### config.mk
export PLATFORM = ihp-sg13g2
export DESIGN_NAME = uart_rx_core
export DESIGN_NICKNAME = d
export VERILOG_FILES = /design/src/rtl/uart_rx_core.sv
export SDC_FILE = /design/constraint.sdc
export NUM_CORES = 1
export LEC_CHECK = 0
export BUFFER_PORTS_ARGS = -buffer_cell sg13g2_buf_2
export CAP_MARGIN = 10
export CELL_PAD_IN_SITES_DETAIL_PLACEMENT = 0
export CELL_PAD_IN_SITES_GLOBAL_PLACEMENT = 1
export CORE_MARGIN = 20
export CORE_UTILIZATION = 28
export CTS_CLUSTER_DIAMETER = 150
export CTS_CLUSTER_SIZE = 8
export DETAILED_ROUTE_END_ITERATION = 12
export GPL_TIMING_DRIVEN = 1
export PLACE_DENSITY_LB_ADDON = 0.1
export SLEW_MARGIN = 20
export SYNTH_ARGS = -nofsm -noshare
export SYNTH_HDL_FRONTEND = slang
export SYNTH_SLANG_ARGS = --single-unit
### constraint.sdc
create_clock -name clk -period 3.2 [get_ports clk]
set_input_delay 0.64 -clock clk [delete_from_list [all_inputs] [get_ports clk]]
set_output_delay 0.64 -clock clk [all_outputs]
set_load 0.02 [all_outputs]
### src/rtl/uart_rx_core.sv
// 8N1 UART receiver with fixed clocks-per-bit timing and single-cycle byte/error strobes.
// Define UART_RX_PARITY_EN to expect an even-parity bit (8E1) and expose parity_err.
module uart_rx_core #(
  parameter int CLKS_PER_BIT = 868,
  parameter int CNT_BITS     = 10
) (
  input  logic       clk,
  input  logic       rst,
  input  logic       rx,
  output logic [7:0] data,
  output logic       valid,
  output logic       frame_err,
`ifdef UART_RX_PARITY_EN
  output logic       parity_err,
`endif
  output logic       busy
);

  localparam logic [CNT_BITS-1:0] HALF_CMP = CNT_BITS'(CLKS_PER_BIT / 2 - 1);
  localparam logic [CNT_BITS-1:0] FULL_CMP = CNT_BITS'(CLKS_PER_BIT - 1);

  typedef enum logic [2:0] {
    IDLE,
    START,
    DATA,
    STOP,
    WAIT_IDLE
`ifdef UART_RX_PARITY_EN
    , PARITY
`endif
  } state_t;

  state_t              state_reg, state_next;
  logic [CNT_BITS-1:0] cnt_reg, cnt_next;
  logic [2:0]          bit_idx_reg, bit_idx_next;
  logic [7:0]          shift_reg, shift_next;
  logic [7:0]          data_reg, data_next;
  logic                valid_reg, valid_next;
  logic                frame_err_reg, frame_err_next;
  logic [1:0]          rx_sync_reg;
  logic                rx_s;
`ifdef UART_RX_PARITY_EN
  logic                parity_bit_reg, parity_bit_next;
  logic                parity_err_reg, parity_err_next;
`endif

  // Synchronizer idles high so reset never looks like a start edge.
  assign rx_s = rx_sync_reg[1];

  always_ff @(posedge clk) begin
    if (rst) begin
      rx_sync_reg    <= 2'b11;
      state_reg      <= IDLE;
      cnt_reg        <= '0;
      bit_idx_reg    <= '0;
      shift_reg      <= '0;
      data_reg       <= '0;
      valid_reg      <= 1'b0;
      frame_err_reg  <= 1'b0;
`ifdef UART_RX_PARITY_EN
      parity_bit_reg <= 1'b0;
      parity_err_reg <= 1'b0;
`endif
    end else begin
      rx_sync_reg    <= {rx_sync_reg[0], rx};
      state_reg      <= state_next;
      cnt_reg        <= cnt_next;
      bit_idx_reg    <= bit_idx_next;
      shift_reg      <= shift_next;
      data_reg       <= data_next;
      valid_reg      <= valid_next;
      frame_err_reg  <= frame_err_next;
`ifdef UART_RX_PARITY_EN
      parity_bit_reg <= parity_bit_next;
      parity_err_reg <= parity_err_next;
`endif
    end
  end

  always_comb begin
    state_next      = state_reg;
    cnt_next        = cnt_reg;
    bit_idx_next    = bit_idx_reg;
    shift_next      = shift_reg;
    data_next       = data_reg;
    valid_next      = 1'b0;
    frame_err_next  = 1'b0;
`ifdef UART_RX_PARITY_EN
    parity_bit_next = parity_bit_reg;
    parity_err_next = 1'b0;
`endif

    case (state_reg)
      IDLE: begin
        if (!rx_s) begin
          state_next = START;
          cnt_next   = '0;
        end
      end

      // Re-check the line at mid start bit to reject glitches.
      START: begin
        if (cnt_reg == HALF_CMP) begin
          cnt_next = '0;
          if (!rx_s) begin
            state_next   = DATA;
            bit_idx_next = '0;
          end else begin
            state_next = IDLE;
          end
        end else begin
          cnt_next = cnt_reg + 1'b1;
        end
      end

      DATA: begin
        if (cnt_reg == FULL_CMP) begin
          cnt_next                = '0;
          shift_next[bit_idx_reg] = rx_s;
          if (bit_idx_reg == 3'd7) begin
`ifdef UART_RX_PARITY_EN
            state_next = PARITY;
`else
            state_next = STOP;
`endif
          end else begin
            bit_idx_next = bit_idx_reg + 3'd1;
          end
        end else begin
          cnt_next = cnt_reg + 1'b1;
        end
      end

`ifdef UART_RX_PARITY_EN
      PARITY: begin
        if (cnt_reg == FULL_CMP) begin
          cnt_next        = '0;
          parity_bit_next = rx_s;
          state_next      = STOP;
        end else begin
          cnt_next = cnt_reg + 1'b1;
        end
      end
`endif

      STOP: begin
        if (cnt_reg == FULL_CMP) begin
          cnt_next = '0;
`ifdef UART_RX_PARITY_EN
          parity_err_next = (^shift_reg) ^ parity_bit_reg;
`endif
          if (rx_s) begin
            data_next  = shift_reg;
            valid_next = 1'b1;
            state_next = IDLE;
          end else begin
            frame_err_next = 1'b1;
            state_next     = WAIT_IDLE;
          end
        end else begin
          cnt_next = cnt_reg + 1'b1;
        end
      end

      // A held-low line (break) must not be re-parsed as a stream of start bits.
      WAIT_IDLE: begin
        if (rx_s) begin
          state_next = IDLE;
        end
      end

      default: begin
        state_next = IDLE;
        cnt_next   = '0;
      end
    endcase
  end

  assign data       = data_reg;
  assign valid      = valid_reg;
  assign frame_err  = frame_err_reg;
  assign busy       = (state_reg != IDLE);
`ifdef UART_RX_PARITY_EN
  assign parity_err = parity_err_reg;
`endif

endmodule
=== Yosys cells after proc, flatten, opt, wreduce, memory -nomap -nowiden ===
Index checks and enable logic that the tools add are counted.

* Output and inout port bits: 11
* Register bits: 36
* Input bits: 3

* Multiplexer cells: 23
* Magnitude comparators: 2
* Reductions and logical operators: 11
* Eq/ne operators: 15
* $add $sub $neg: 2
* Bitwise logic cells: 3

{| class="wikitable"
|+ Operators with widths
! kind !! number
|-
| case mux 10 bit (4 select lines) || 1
|-
| two-way mux 3 bit || 11
|-
| two-way mux 10 bit || 3
|-
| != test 2 bit, second input constant || 8
|-
| case mux 3 bit (5 select lines) || 1
|-
| adder 10 x 1 -> 10 bit, second input constant || 1
|-
| == test 10 bit, second input constant || 1
|-
| == test 10 x 9 -> 1 bit, second input constant || 1
|-
| bitwise mux 8 bit || 1
|-
| == test 3 x 2 -> 1 bit, second input constant || 2
|-
| == test 3 bit, second input constant || 2
|-
| case mux 3 bit (2 select lines) || 1
|-
| AND reduction 6 bit || 1
|-
| AND reduction 5 bit || 1
|-
| less-than comparator 3 x 4 -> 1 bit, second input constant || 1
|-
| AND reduction 2 bit || 2
|-
| adder 3 x 1 -> 3 bit, second input constant || 1
|-
| demux 1 bit (select 3 bit) || 1
|-
| == test 3 x 1 -> 1 bit, second input constant || 1
|-
| >= comparator 3 x 1 -> 1 bit, second input constant || 1
|-
| zero test 3 bit || 1
|-
| two-way mux 1 bit || 3
|-
| NOT 1 bit || 3
|-
| AND reduction 3 bit || 1
|-
| other kinds (6) || 6
|}

=== Longest topological paths before layout ===
Gate-level depths: netlist (run 1).

* Depth in word-level cells: 5
* Mapped depth: 7
* Depth with buffers taken out: 5

=== Least setup slack after synthesis (run 1) ===
Ideal clock, no wire load.

* Path type: register to output
* From: register state_reg[2]
* To: output port busy
* Data arrival time: 498 ps
* Path slack: 2062 ps
* Cell stages (with the launch flop): 4
* Path through: dfrbpq_1 buf_16 nor2_2 nand2_1

* Word-level cells in the longest chain between the ends: 1

{| class="wikitable"
|+ Ends and longest elaborated chain
! what !! line !! text
|-
| from (decl) || 33 || <nowiki>state_t state_reg, state_next;</nowiki>
|-
| from (signal assigned) || 66 || <nowiki>state_reg <= state_next;</nowiki>
|-
| nonzero test 3 bit || 182 || <nowiki>assign busy = (state_reg != IDLE);</nowiki>
|-
| to (decl) || 16 || <nowiki>output logic busy</nowiki>
|}

Every way passes these cells.

=== Worst setup path in the final report (run 1) ===
* From: register state_reg[1]
* To: register data_reg[0] (netlist: data[0])

* Word-level cells in the longest chain between the ends: 2

{| class="wikitable"
|+ Ends and longest elaborated chain
! what !! line !! text
|-
| == test 3 x 2 -> 1 bit || 93 || <nowiki>case (state_reg)</nowiki>
|-
| AND reduction 3 bit (no source line) || n/a ||
|-
| to (signal assigned) || 70 || <nowiki>data_reg <= data_next;</nowiki>
|-
| to (decl) || 37 || <nowiki>logic [7:0] data_reg, data_next;</nowiki>
|}

Every way passes these cells.
A chain may end at the register's enable or synchronous reset.

==> impl_results.md, run 1 <==
- Status: complete, no violations
- Max Cap Viol: 0
- Largest net degree at the start of global routing: 9
- Hold_buf cts: 0
- VDD IR max: 1.55 mV
- Die ar.: 24000 um2
- Synth cell types: 36
- Post-DP HPWL: 4810 um
- Routed via count: 1591
- Least-Margin Pin Slew: 630 ps
- Syn-to-layout area delta: 11.4%
- TritonRoute pass-1 iters: 4
- Placed cell areas: 3960 um2
- Max Freq: 0.606 GHz
- Pwr dens: 226 nW/um2
- #FFs+latches synth: 36
- Worst skew pair latency: 230 ps
- Clock Path Buffers: 2
- Kind of critical path: flip-flop to flip-flop
- Max-slew violation count: 0
- CTS tree: built
- Syn Area/Cell: 17.3 um2
- PortBufs: 13
- Slew headroom: 74.9%
- Drt wl/cell: 23.2 um
- Drc violations: 0
- Initial core utilization: 29.5%
- Post-route ant nets: 0
- Hold WC Path Type: flip-flop to flip-flop
- Root Driver: buf_4
- Post-CTS Resized: 0
- Share of layout cells above drive strength 1: 11.3%
- Final Critical Period: 1650 ps
- Final Setup Violations: 0
- Crit-path max FO: 8
- CP Capture Type: flip-flop
- Die Width: 155 um
- H-tree levels: 3
- Register area share after synthesis: 47.8%
- Grt ovf: 0
- CP Launch Type: flip-flop
- DIE HEIGHT: 155 um
- Core Area: 12500 um2
- Number of DRC markers in iteration 0: 84
- Vias in the first global route: 1572
- Ports: 14
- Max-fanout violation count: 0
- Final Hold Viols: 0
- RSZ-0062 raised after global routing: no
- Mapped Area: 3690 um2
- WP data arrival: 1760 ps
- Clock-pin slew on the worst setup and hold paths: 40 ps
- Total Neg Setup Slack: 0 ps
- Total track usage: 3.87%
- P_leak: 533 nW
- Setup Buffers After CTS: 0
- Cell count after synthesis: 213
- Register Area: 1760 um2
- Initial antenna violation count: 0
- Worst Hold Slack: 285 ps
- Routability cong.: 0.454
- Largest register FFs: 10
- N_diodes: 0
- Total routed wirelength: 6360 um
- # rows: 29
- Area of the multi-input gates: 1700 um2
- Worst Path Required: 3310 ps
- First-pass GRT wire length: 10000 um
- CTS buffer count: 9
- Filler cells: 850
- Tcrit/Tclk final: 51.6%
- Post-layout power: 927 uW
- Worst clock skew: 4.49 ps
- Via/cell ratio: 5.81
- CTS Sinks: 36
- Ys Warns: 1
- N_taps: 0
- Nets@finish: 275
- Design Area, Final: 4110 um2
-- final cells by class --
type                       instances  area share (%)
inverter                           6           0.794
tie                               36            6.35
clock inverter                     4           0.530
timing repair buffer              24            4.81
multi-input combinational        159            41.4
sequential                        36            42.9
clock buffer                       9            3.18
-- Yosys cell counts --
cell type,n,area [um2]
dfrbpq_1,36,1760
and2_1,19,172
nand2_1,16,116
mux2_1,14,254
nor2_1,14,102
nand4_1,12,131
a21oi_1,10,90.7
nand3_1,10,90.7
nor3_1,9,81.6
nor2b_1,7,63.5
inv_1,6,32.7
or2_1,6,54.4
xor2_1,6,87.1
nand2b_1,5,45.4
o21ai_1,5,45.4
buf_1,4,29.0
a21o_1,3,38.1
a221oi_1,3,43.5
a22oi_1,3,32.5
buf_8,3,70.8
nor4_2,3,65.3
a21oi_2,2,29.0
buf_4,2,29.0
nand3b_1,2,25.4
or3_1,2,25.4
and2_2,1,10.9
and3_1,1,12.7
and4_1,1,14.5
and4_2,1,16.3
buf_16,1,45.4
buf_2,1,9.07
nor2_2,1,10.9
nor3_2,1,16.3
or4_1,1,14.5
tiehi,1,7.26
xnor2_1,1,14.5
-- cell families (layout without fill, tap and decap cells) --
kind of cell / Yosys count / in the layout / synth area share, %
AO/OA/AOI/OAI: 26 / 26 / 7.57
XOR/XNOR: 7 / 7 / 2.75
buffers and inverters: 17 / 43 / 5.85
flip-flops: 36 / 36 / 47.8
multiplexers: 14 / 14 / 6.88
other: 1 / 36 / 0.197
AND/OR/NAND/NOR: 112 / 112 / 29.0
-- layout by cell type, fill, tap and decap left out, types with 2 or more instances in the layout --
cell	count
dfrbpq_1	36
a22oi_1	3
mux2_1	14
buf_1	11
o21ai_1	5
buf_2	13
nand4_1	12
a21oi_1	10
tiehi	36
or2_1	6
a221oi_1	3
or3_1	2
nand3_1	10
nor3_1	9
xor2_1	6
buf_4	9
nor2_1	14
a21oi_2	2
inv_1	10
nand2_1	16
nand2b_1	5
nor2b_1	7
nor4_2	3
nand3b_1	2
and2_1	19
a21o_1	3
-- per-stage QoR --
stage	setup slack [ps]	cells	utilization [%]
after floorplan	2060	248	-
after global placement	1440	261	31.6
after detailed placement	1500	261	31.6
after CTS	1480	274	32.8
after global routing	1320	274	32.8
final	1550	274	32.8
-- path summary, 6_finish.rpt --
kind | cells past startpoint | from | endpoint | slack, ps
max reg2reg | 5 | state_reg[1] | data[0] | 1550
min | 1 | rx_sync_reg[0] | rx_sync_reg[1] | 280
max | 5 | state_reg[1] | data[0] | 1550
min reg2reg | 1 | rx_sync_reg[0] | rx_sync_reg[1] | 280
-- critical path, stage by stage (launching register included) --
cell and delay [ps]:
dfrbpq_1 260, nor2b_1 260, and2_1 160, nand4_1 530, mux2_1 240, and2_1 80
-- power breakdown --
part           switching (mW)  internal [mW]
Clock                   0.106          0.107
Sequential            0.00849          0.618
Combinational          0.0559         0.0321
Total                   0.170          0.756
-- metal layers --
layer	global-route usage, %	vias to the layer above	routed length [um]
Metal3	6.53	14	2970
Metal1	-	861	-
Metal5	0	-	0
Metal2	9.26	716	3340
Metal4	0	0	52
Note: power is estimated with default switching activity, not from simulation.
==> inputs of run 2 (changes only) <==
--- a/config.mk
+++ b/config.mk
@@ -5,6 +5,7 @@
 export SDC_FILE = /design/constraint.sdc
 export NUM_CORES = 1
 export LEC_CHECK = 0
+export ABC_AREA = 1
 export BUFFER_PORTS_ARGS = -buffer_cell sg13g2_buf_2
 export CAP_MARGIN = 10
 export CELL_PAD_IN_SITES_DETAIL_PLACEMENT = 0
==> constraint.sdc (replaced) <==
create_clock -name clk -period 1.3 [get_ports clk]
set_input_delay 0.26 -clock clk [delete_from_list [all_inputs] [get_ports clk]]
set_output_delay 0.26 -clock clk [all_outputs]
set_load 0.02 [all_outputs]
==> run 2 against run 1 <==
  * First-iteration DRC count decreased by 3.6%
  * Largest power group unchanged
  * Critical endpoint is now cnt_reg[8]
  * Non-clock buffer count increased by 2
  * Global-route usage grew 0.17 points
  * Largest cell class unchanged
  * Sequential cell count unchanged
  * Die area down 3.2%
==> impl_results.md, run 2 <==
- First-pass GRT wire length: 10400 um (+3.4%)
- H-tree levels: 3 (unchanged)
- CP Launch Type: flip-flop
- Core Area: 12300 um2 (-2.1%)
- Vias in the first global route: 1751 (+11%)
- Worst Path Required: 1400 ps (-1910 ps)
- DIE HEIGHT: 152 um (-1.6%)
- # rows: 29 (unchanged)
- Post-DP HPWL: 4950 um (+2.7%)
- Ports: 14 (unchanged)
- P_leak: 511 nW (-4.1%)
- Total Neg Setup Slack: 0 ps (unchanged)
- Status: complete, no violations
- Top-area cell type share of the netlist area: 49.9% (+2.1 points)
- Post-layout power: 2.81 mW (+200%)
- Crit-path max cell delay: 230 ps (-300 ps)
- # placed instances: 304 (+16%)
- Final Hold Viols: 0 (unchanged)
- Initial core utilization: 28.8% (-0.66 points)
- Area of the multi-input gates: 1550 um2 (-9.1%)
- Register Area: 1760 um2 (unchanged)
- Hold WC Path Type: input pin to flip-flop
- Syn-to-layout area delta: 16.4%
- Drt wl/cell: 19.6 um (-16%)
- Routability cong.: 0.500 (+10%)
- Routed via count: 1624 (+2.1%)
- RSZ-0062 raised after global routing: no
- PortBufs: 13 (unchanged)
- Synth cell types: 21 (-42%)
- CTS tree: built
- CP max-delay cell: dfrbpq_1
- Final Setup Violations: 0 (unchanged)
- Final non-filler cell total: 319 (+16%)
- Final worst slack: 136 ps (-1410 ps)
- CP Capture Type: flip-flop
- Core Util, Final: 33.5% (+0.70 points)
- Post-place setup slack: 84.6 ps (-1420 ps)
- Slew headroom: 90.0% (+15 points)
- Tcrit/Tclk final: 89.6% (+38 points)
- Final Critical Period: 1160 ps (-486 ps)
- Die Width: 152 um (-1.6%)
- Die ar.: 23200 um2 (-3.2%)
- Drc violations: 0 (unchanged)
- Share of layout cells above drive strength 1: 15.0% (+3.7 points)
- Cell count after synthesis: 250 (+17%)
- Crit-path max FO: 6 (-2)
- Most common cell after layout, fill and taps aside: nor2_1
- Max-slew violation count: 0 (unchanged)
- Ys Warns: 1 (unchanged)
- Reg2reg setup slack: 140 ps (-1410 ps)
- Mapped Area: 3530 um2 (-4.3%)
- Design Area, Final: 4110 um2 (unchanged)
- Register area share after synthesis: 49.9% (+2.1 points)
- Syn Area/Cell: 14.1 um2 (-18%)
- Largest net degree at the start of global routing: 9 (unchanged)
- CTS Sinks: 36 (unchanged)
- TritonRoute pass-1 iters: 4 (unchanged)
- Crit path buffers/inverters: 1 (+1)
- N_diodes: 0 (unchanged)
- Clock-pin slew on the worst setup and hold paths: 40 ps (about the same)
- Most common cell in the netlist: nor2_1
- CTS buffer count: 9 (unchanged)
- Wl on Metal2: 3350 um (+0.54%)
- #FFs+latches synth: 36 (unchanged)
- Max Freq: 0.859 GHz (+42%)
- Total routed wirelength: 6250 um (-1.7%)
- Initial antenna violation count: 0 (unchanged)
- Top cells by area, synth: dfrbpq_1 50%, nor2_1 10%, nand2_1 8.6%, nor3_1 6.7%, a21oi_1 4.4%
- Largest register FFs: 10 (unchanged)
- Via/cell ratio: 5.09 (-12%)
- Most frequent cells in the layout: 50 x nor2_1, 42 x nand2_1, 36 x dfrbpq_1, 36 x tiehi, 27 x inv_1
- Total track usage: 4.04% (+0.17 points)
- Grt ovf: 0 (unchanged)
- Root Driver: buf_4
- Clock Path Buffers: 2 (unchanged)
- Placed cell areas: 3940 um2 (-0.41%)
- DR WL Metal3: 2870 um (-3.5%)
- Pwr dens: 683 nW/um2 (+200%)
- Worst clock skew: 4.85 ps (+0.352 ps)
- Worst skew pair latency: 230 ps (about the same)
- Kind of critical path: flip-flop to flip-flop
- WP data arrival: 1260 ps (-500 ps)
- Number of DRC markers in iteration 0: 81 (-3.6%)
- Post-synth top cells: 50 x nor2_1, 42 x nand2_1, 36 x dfrbpq_1, 26 x nor3_1, 23 x inv_1
- Top_reg_cell synth: dfrbpq_1
- Post-route ant nets: 0 (unchanged)
- Critical path, cell by cell: nand2_2, buf_1, nor2_2, nand3_1, nor3_2, a21oi_1, nor3_1
- VDD IR max: 5.13 mV (+230%)
- Metal4 wire len: 27 um (-48%)
- Nets@finish: 320 (+16%)
- Max-fanout violation count: 0 (unchanged)
- Least-Margin Pin Slew: 251 ps (-378 ps)
- Max Cap Viol: 0 (unchanged)
- Largest area contributor in the netlist: dfrbpq_1
- Worst Hold Slack: 189 ps (-95.6 ps)
- N_taps: 0 (unchanged)
- Filler cells: 855 (+0.59%)
- Crit path max-delay family: simple AND/OR/NAND/NOR gates
[run 2: metal layers]
metal	share of wire, %	GRT usage, %	vias up
Metal4	0.43	0	0
Metal5	0	0	-
Metal3	46	6.51	8
Metal2	54	10.1	685
Metal1	-	-	931
[run 2: timing repair]
action / 4_1_cts / 5_1_grt
gates resized for setup: 0 / 1
setup endpoints to repair: 0 / 8
hold buffers: 0 / 0
endpoints found under the hold margin: 0 / 0
setup buffers: 0 / 2
[run 2: area by class of cell]
| type | count | share of cell area (%) |
|---|---|---|
| flip-flops and latches | 36 | 42.9 |
| multi-input cells | 180 | 37.7 |
| tie cells | 36 | 6.35 |
| repair buffers | 26 | 5.25 |
| inverters | 28 | 4.10 |
| clock buffers | 9 | 3.18 |
| clock inverters | 4 | 0.530 |
[run 2: worst reg2reg max path, stage by stage (launching register included)]
cell and delay, ps:
dfrbpq_1 230, nand2_2 90, buf_1 100, nor2_2 90, nand3_1 130, nor3_2 190, a21oi_1 110, nor3_1 110
[run 2: logic make-up after synthesis]
kind of cell / Yosys count / share of synthesized area, %
compound gates: 23 / 5.96
simple gates: 157 / 37.9
other cells: 1 / 0.205
flops: 36 / 49.9
buf+inv: 33 / 6.01
[run 2: path summary, 6_finish.rpt]
check | end | cells after the start | startpoint
setup / recovery | cnt_reg[8] | 7 | cnt_reg[0]
hold / removal | rx_sync_reg[0] | 2 | rx
setup reg to reg | cnt_reg[8] | 7 | cnt_reg[0]
hold reg to reg | rx_sync_reg[1] | 1 | rx_sync_reg[0]
[run 2: report_power, final]
part / switching [mW] / total (mW) / internal, mW
sequential: 0.0409 / 1.62 / 1.58
combinational: 0.435 / 0.654 / 0.219
clock: 0.269 / 0.532 / 0.263
==> inputs of run 3 (changes only) <==
--- a/config.mk
+++ b/config.mk
@@ -5,7 +5,6 @@
 export SDC_FILE = /design/constraint.sdc
 export NUM_CORES = 1
 export LEC_CHECK = 0
-export ABC_AREA = 1
 export BUFFER_PORTS_ARGS = -buffer_cell sg13g2_buf_2
 export CAP_MARGIN = 10
 export CELL_PAD_IN_SITES_DETAIL_PLACEMENT = 0
@@ -16,6 +15,7 @@
 export CTS_CLUSTER_SIZE = 8
 export DETAILED_ROUTE_END_ITERATION = 12
 export GPL_TIMING_DRIVEN = 1
+export HOLD_SLACK_MARGIN = 0.15
 export PLACE_DENSITY_LB_ADDON = 0.1
 export SLEW_MARGIN = 20
 export SYNTH_ARGS = -nofsm -noshare
==> run 3 against run 2 <==
  * Via count is 2.0% higher
  * Sequential cell count stayed put
  * First-iteration DRC count is 37% lower
  * Non-clock buffer count is 21 higher
  * Worst setup slack worse by 36 ps
  * Register-to-register slack worse by 40 ps
==> impl_results.md, run 3 (synthesis gave the netlist of run 1 again) <==
- Post-place setup slack: 47.1 ps (-37.5 ps)
- # placed instances: 281 (-7.6%)
- Worst Hold Launch: rx
- Most frequent cells in the layout: 36 x dfrbpq_1, 36 x tiehi, 30 x buf_1, 18 x and2_1, 16 x nand2_1
- Max Freq: 0.833 GHz (-3.0%)
- Cell Int Power: 1.87 mW (-9.1%)
- Grt ovf: 0 (unchanged)
- Worst Path Required: 1420 ps (+20 ps)
- Drt wl/cell: 23.1 um (+18%)
- Tcrit/Tclk final: 92.3% (+2.8 points)
- CP Capture Type: flip-flop
- Routed via count: 1656 (+2.0%)
- Final non-filler cell total: 297 (-6.9%)
- Post-DP HPWL: 5210 um (+5.3%)
- Switch share: 19.5% (-7.0 points)
- Largest net degree at the start of global routing: 9 (unchanged)
- VDD IR max: 3.94 mV (-23%)
- N_diodes: 0 (unchanged)
- Die ar.: 24000 um2 (+3.3%)
- CTS tree: built
- Placed cell areas: 4120 um2 (+4.6%)
- Vias in the first global route: 1778 (+1.5%)
- # rows: 29 (unchanged)
- Least-Margin Pin Slew: 253 ps (+1.24 ps)
- CTS buffer count: 9 (unchanged)
- CP max-delay cell: and4_2
- DIE HEIGHT: 155 um (+1.6%)
- Logic pwr share: 10.2% (-13 points)
- Post-route ant nets: 0 (unchanged)
- Number of DRC markers in iteration 0: 51 (-37%)
- Kind of critical path: flip-flop to flip-flop
- Status: complete, no violations
- Crit-path max cell delay: 230 ps (about the same)
- Clock Power Share: 23.7% (+4.8 points)
- Largest register FFs: 10 (unchanged)
- Switch Pwr: 454 uW (-39%)
- P_leak: 525 nW (+2.7%)
- Via/cell ratio: 5.58 (+9.5%)
- Nets@finish: 298 (-6.9%)
- Max Cap Viol: 0 (unchanged)
- R2R Path Start: cnt_reg[9]
- Worst clock skew: 9.76 ps (+4.92 ps)
- Max-slew violation count: 0 (unchanged)
- Hold_buf cts: 0 (unchanged)
- Hold WC Path Type: input pin to flip-flop
- Clock-pin slew on the worst setup and hold paths: 40 ps (about the same)
- Drc violations: 0 (unchanged)
- Total track usage: 4.28% (+0.24 points)
- First-pass GRT wire length: 11100 um (+6.7%)
- Worst Hold Slack: 191 ps (+2.27 ps)
- Pwr dens: 540 nW/um2 (-21%)
- Core Area: 12500 um2 (+2.1%)
- Final Critical Period: 1200 ps (+35.9 ps)
- Total Neg Setup Slack: 0 ps (unchanged)
- RSZ-0062 raised after global routing: no
- Flop pwr share: 66.1% (+8.3 points)
- Final Hold Viols: 0 (unchanged)
- Slew headroom: 89.9% (about the same)
- Worst skew pair latency: 240 ps (about the same)
- Share of layout cells above drive strength 1: 12.5% (-2.6 points)
- CP Launch Type: flip-flop
- N_taps: 0 (unchanged)
- Final Setup Violations: 0 (unchanged)
- Crit-path max FO: 8 (+2)
- WP data arrival: 1320 ps (+60 ps)
- Routability cong.: 0.459 (-8.1%)
- Die Width: 155 um (+1.6%)
- Core Util, Final: 34.4% (+0.89 points)
- Total routed wirelength: 6850 um (+9.6%)
- Initial antenna violation count: 0 (unchanged)
- PortBufs: 13 (unchanged)
- Design Area, Final: 4310 um2 (+4.9%)
- Syn-to-layout area delta: 16.8%
- Ports: 14 (unchanged)
- CP startpoint: cnt_reg[9]
- Clock Path Buffers: 2 (unchanged)
- Filler cells: 834 (-2.5%)
- Post-layout power: 2.33 mW (-17%)
- Root Driver: buf_4
- Final worst slack: 99.6 ps (-35.9 ps)
- Critical path, cell by cell: nor2b_1, and4_2, buf_2, nand4_1, mux2_1, and2_1
- TritonRoute pass-1 iters: 4 (unchanged)
- CTS Sinks: 36 (unchanged)
- Initial core utilization: 29.5% (+0.66 points)
- Max-fanout violation count: 0 (unchanged)
- H-tree levels: 3 (unchanged)
==> run 3: cell types whose count changed in the layout (fill, tap and decap cells not counted), moves of 17 or more <==
| cell | previous run | this run |
|---|---|---|
| nand2_1 | 42 | 16 |
| inv_1 | 27 | 10 |
| buf_1 | 11 | 30 |
| and2_1 | 0 | 18 |
| nor3_1 | 26 | 9 |
| nor2_1 | 50 | 13 |
==> run 3: layout make-up <==
class | instances | area, um2 | area share, %
repair buffers | 47 | 392 | 9.09
flip-flops and latches | 36 | 1760 | 40.9
clock inverters | 4 | 21.8 | 0.505
clock buffers | 9 | 131 | 3.03
tie cells | 36 | 261 | 6.06
multi-input cells | 159 | 1710 | 39.6
inverters | 6 | 32.7 | 0.758
==> run 3: what timing repair did <==
item,CTS,global route
setup buffers,0,3
resized for setup,0,4
setup endpoints to repair,0,12
==> run 3: layer usage <==
metal	global-route usage, %	wire, um	share of wire (%)	vias up
Metal5	0	0	0	-
Metal4	0	30	0.44	0
Metal2	10.9	3770	55	742
Metal1	-	-	-	905
Metal3	6.69	3040	44	9
==> run 3: critical path, delay by kind of cell, from the launching register on <==
kind          cells  cell delay [ps]
flops             1              210
simple gates      4              570
mux               1              170
buf+inv           1              140
==> run 3: final timing paths <==
kind	end	slack, ps	cells past startpoint
worst min register to register	rx_sync_reg[1]	290	1
worst max register to register	shift_reg[3]	100	6
worst max-delay path	shift_reg[3]	100	6
worst min-delay path	rx_sync_reg[0]	190	2
==> run 3: power groups by stage <==
stage | logic [mW] | registers (mW) | clock network, mW
global route | 0.269 | 1.54 | 0.625
finish | 0.238 | 1.54 | 0.551
global placement | 0.240 | 1.56 | 0
floorplan | 0.187 | 1.55 | 0
detailed placement | 0.236 | 1.56 | 0
CTS | 0.237 | 1.54 | 0.572
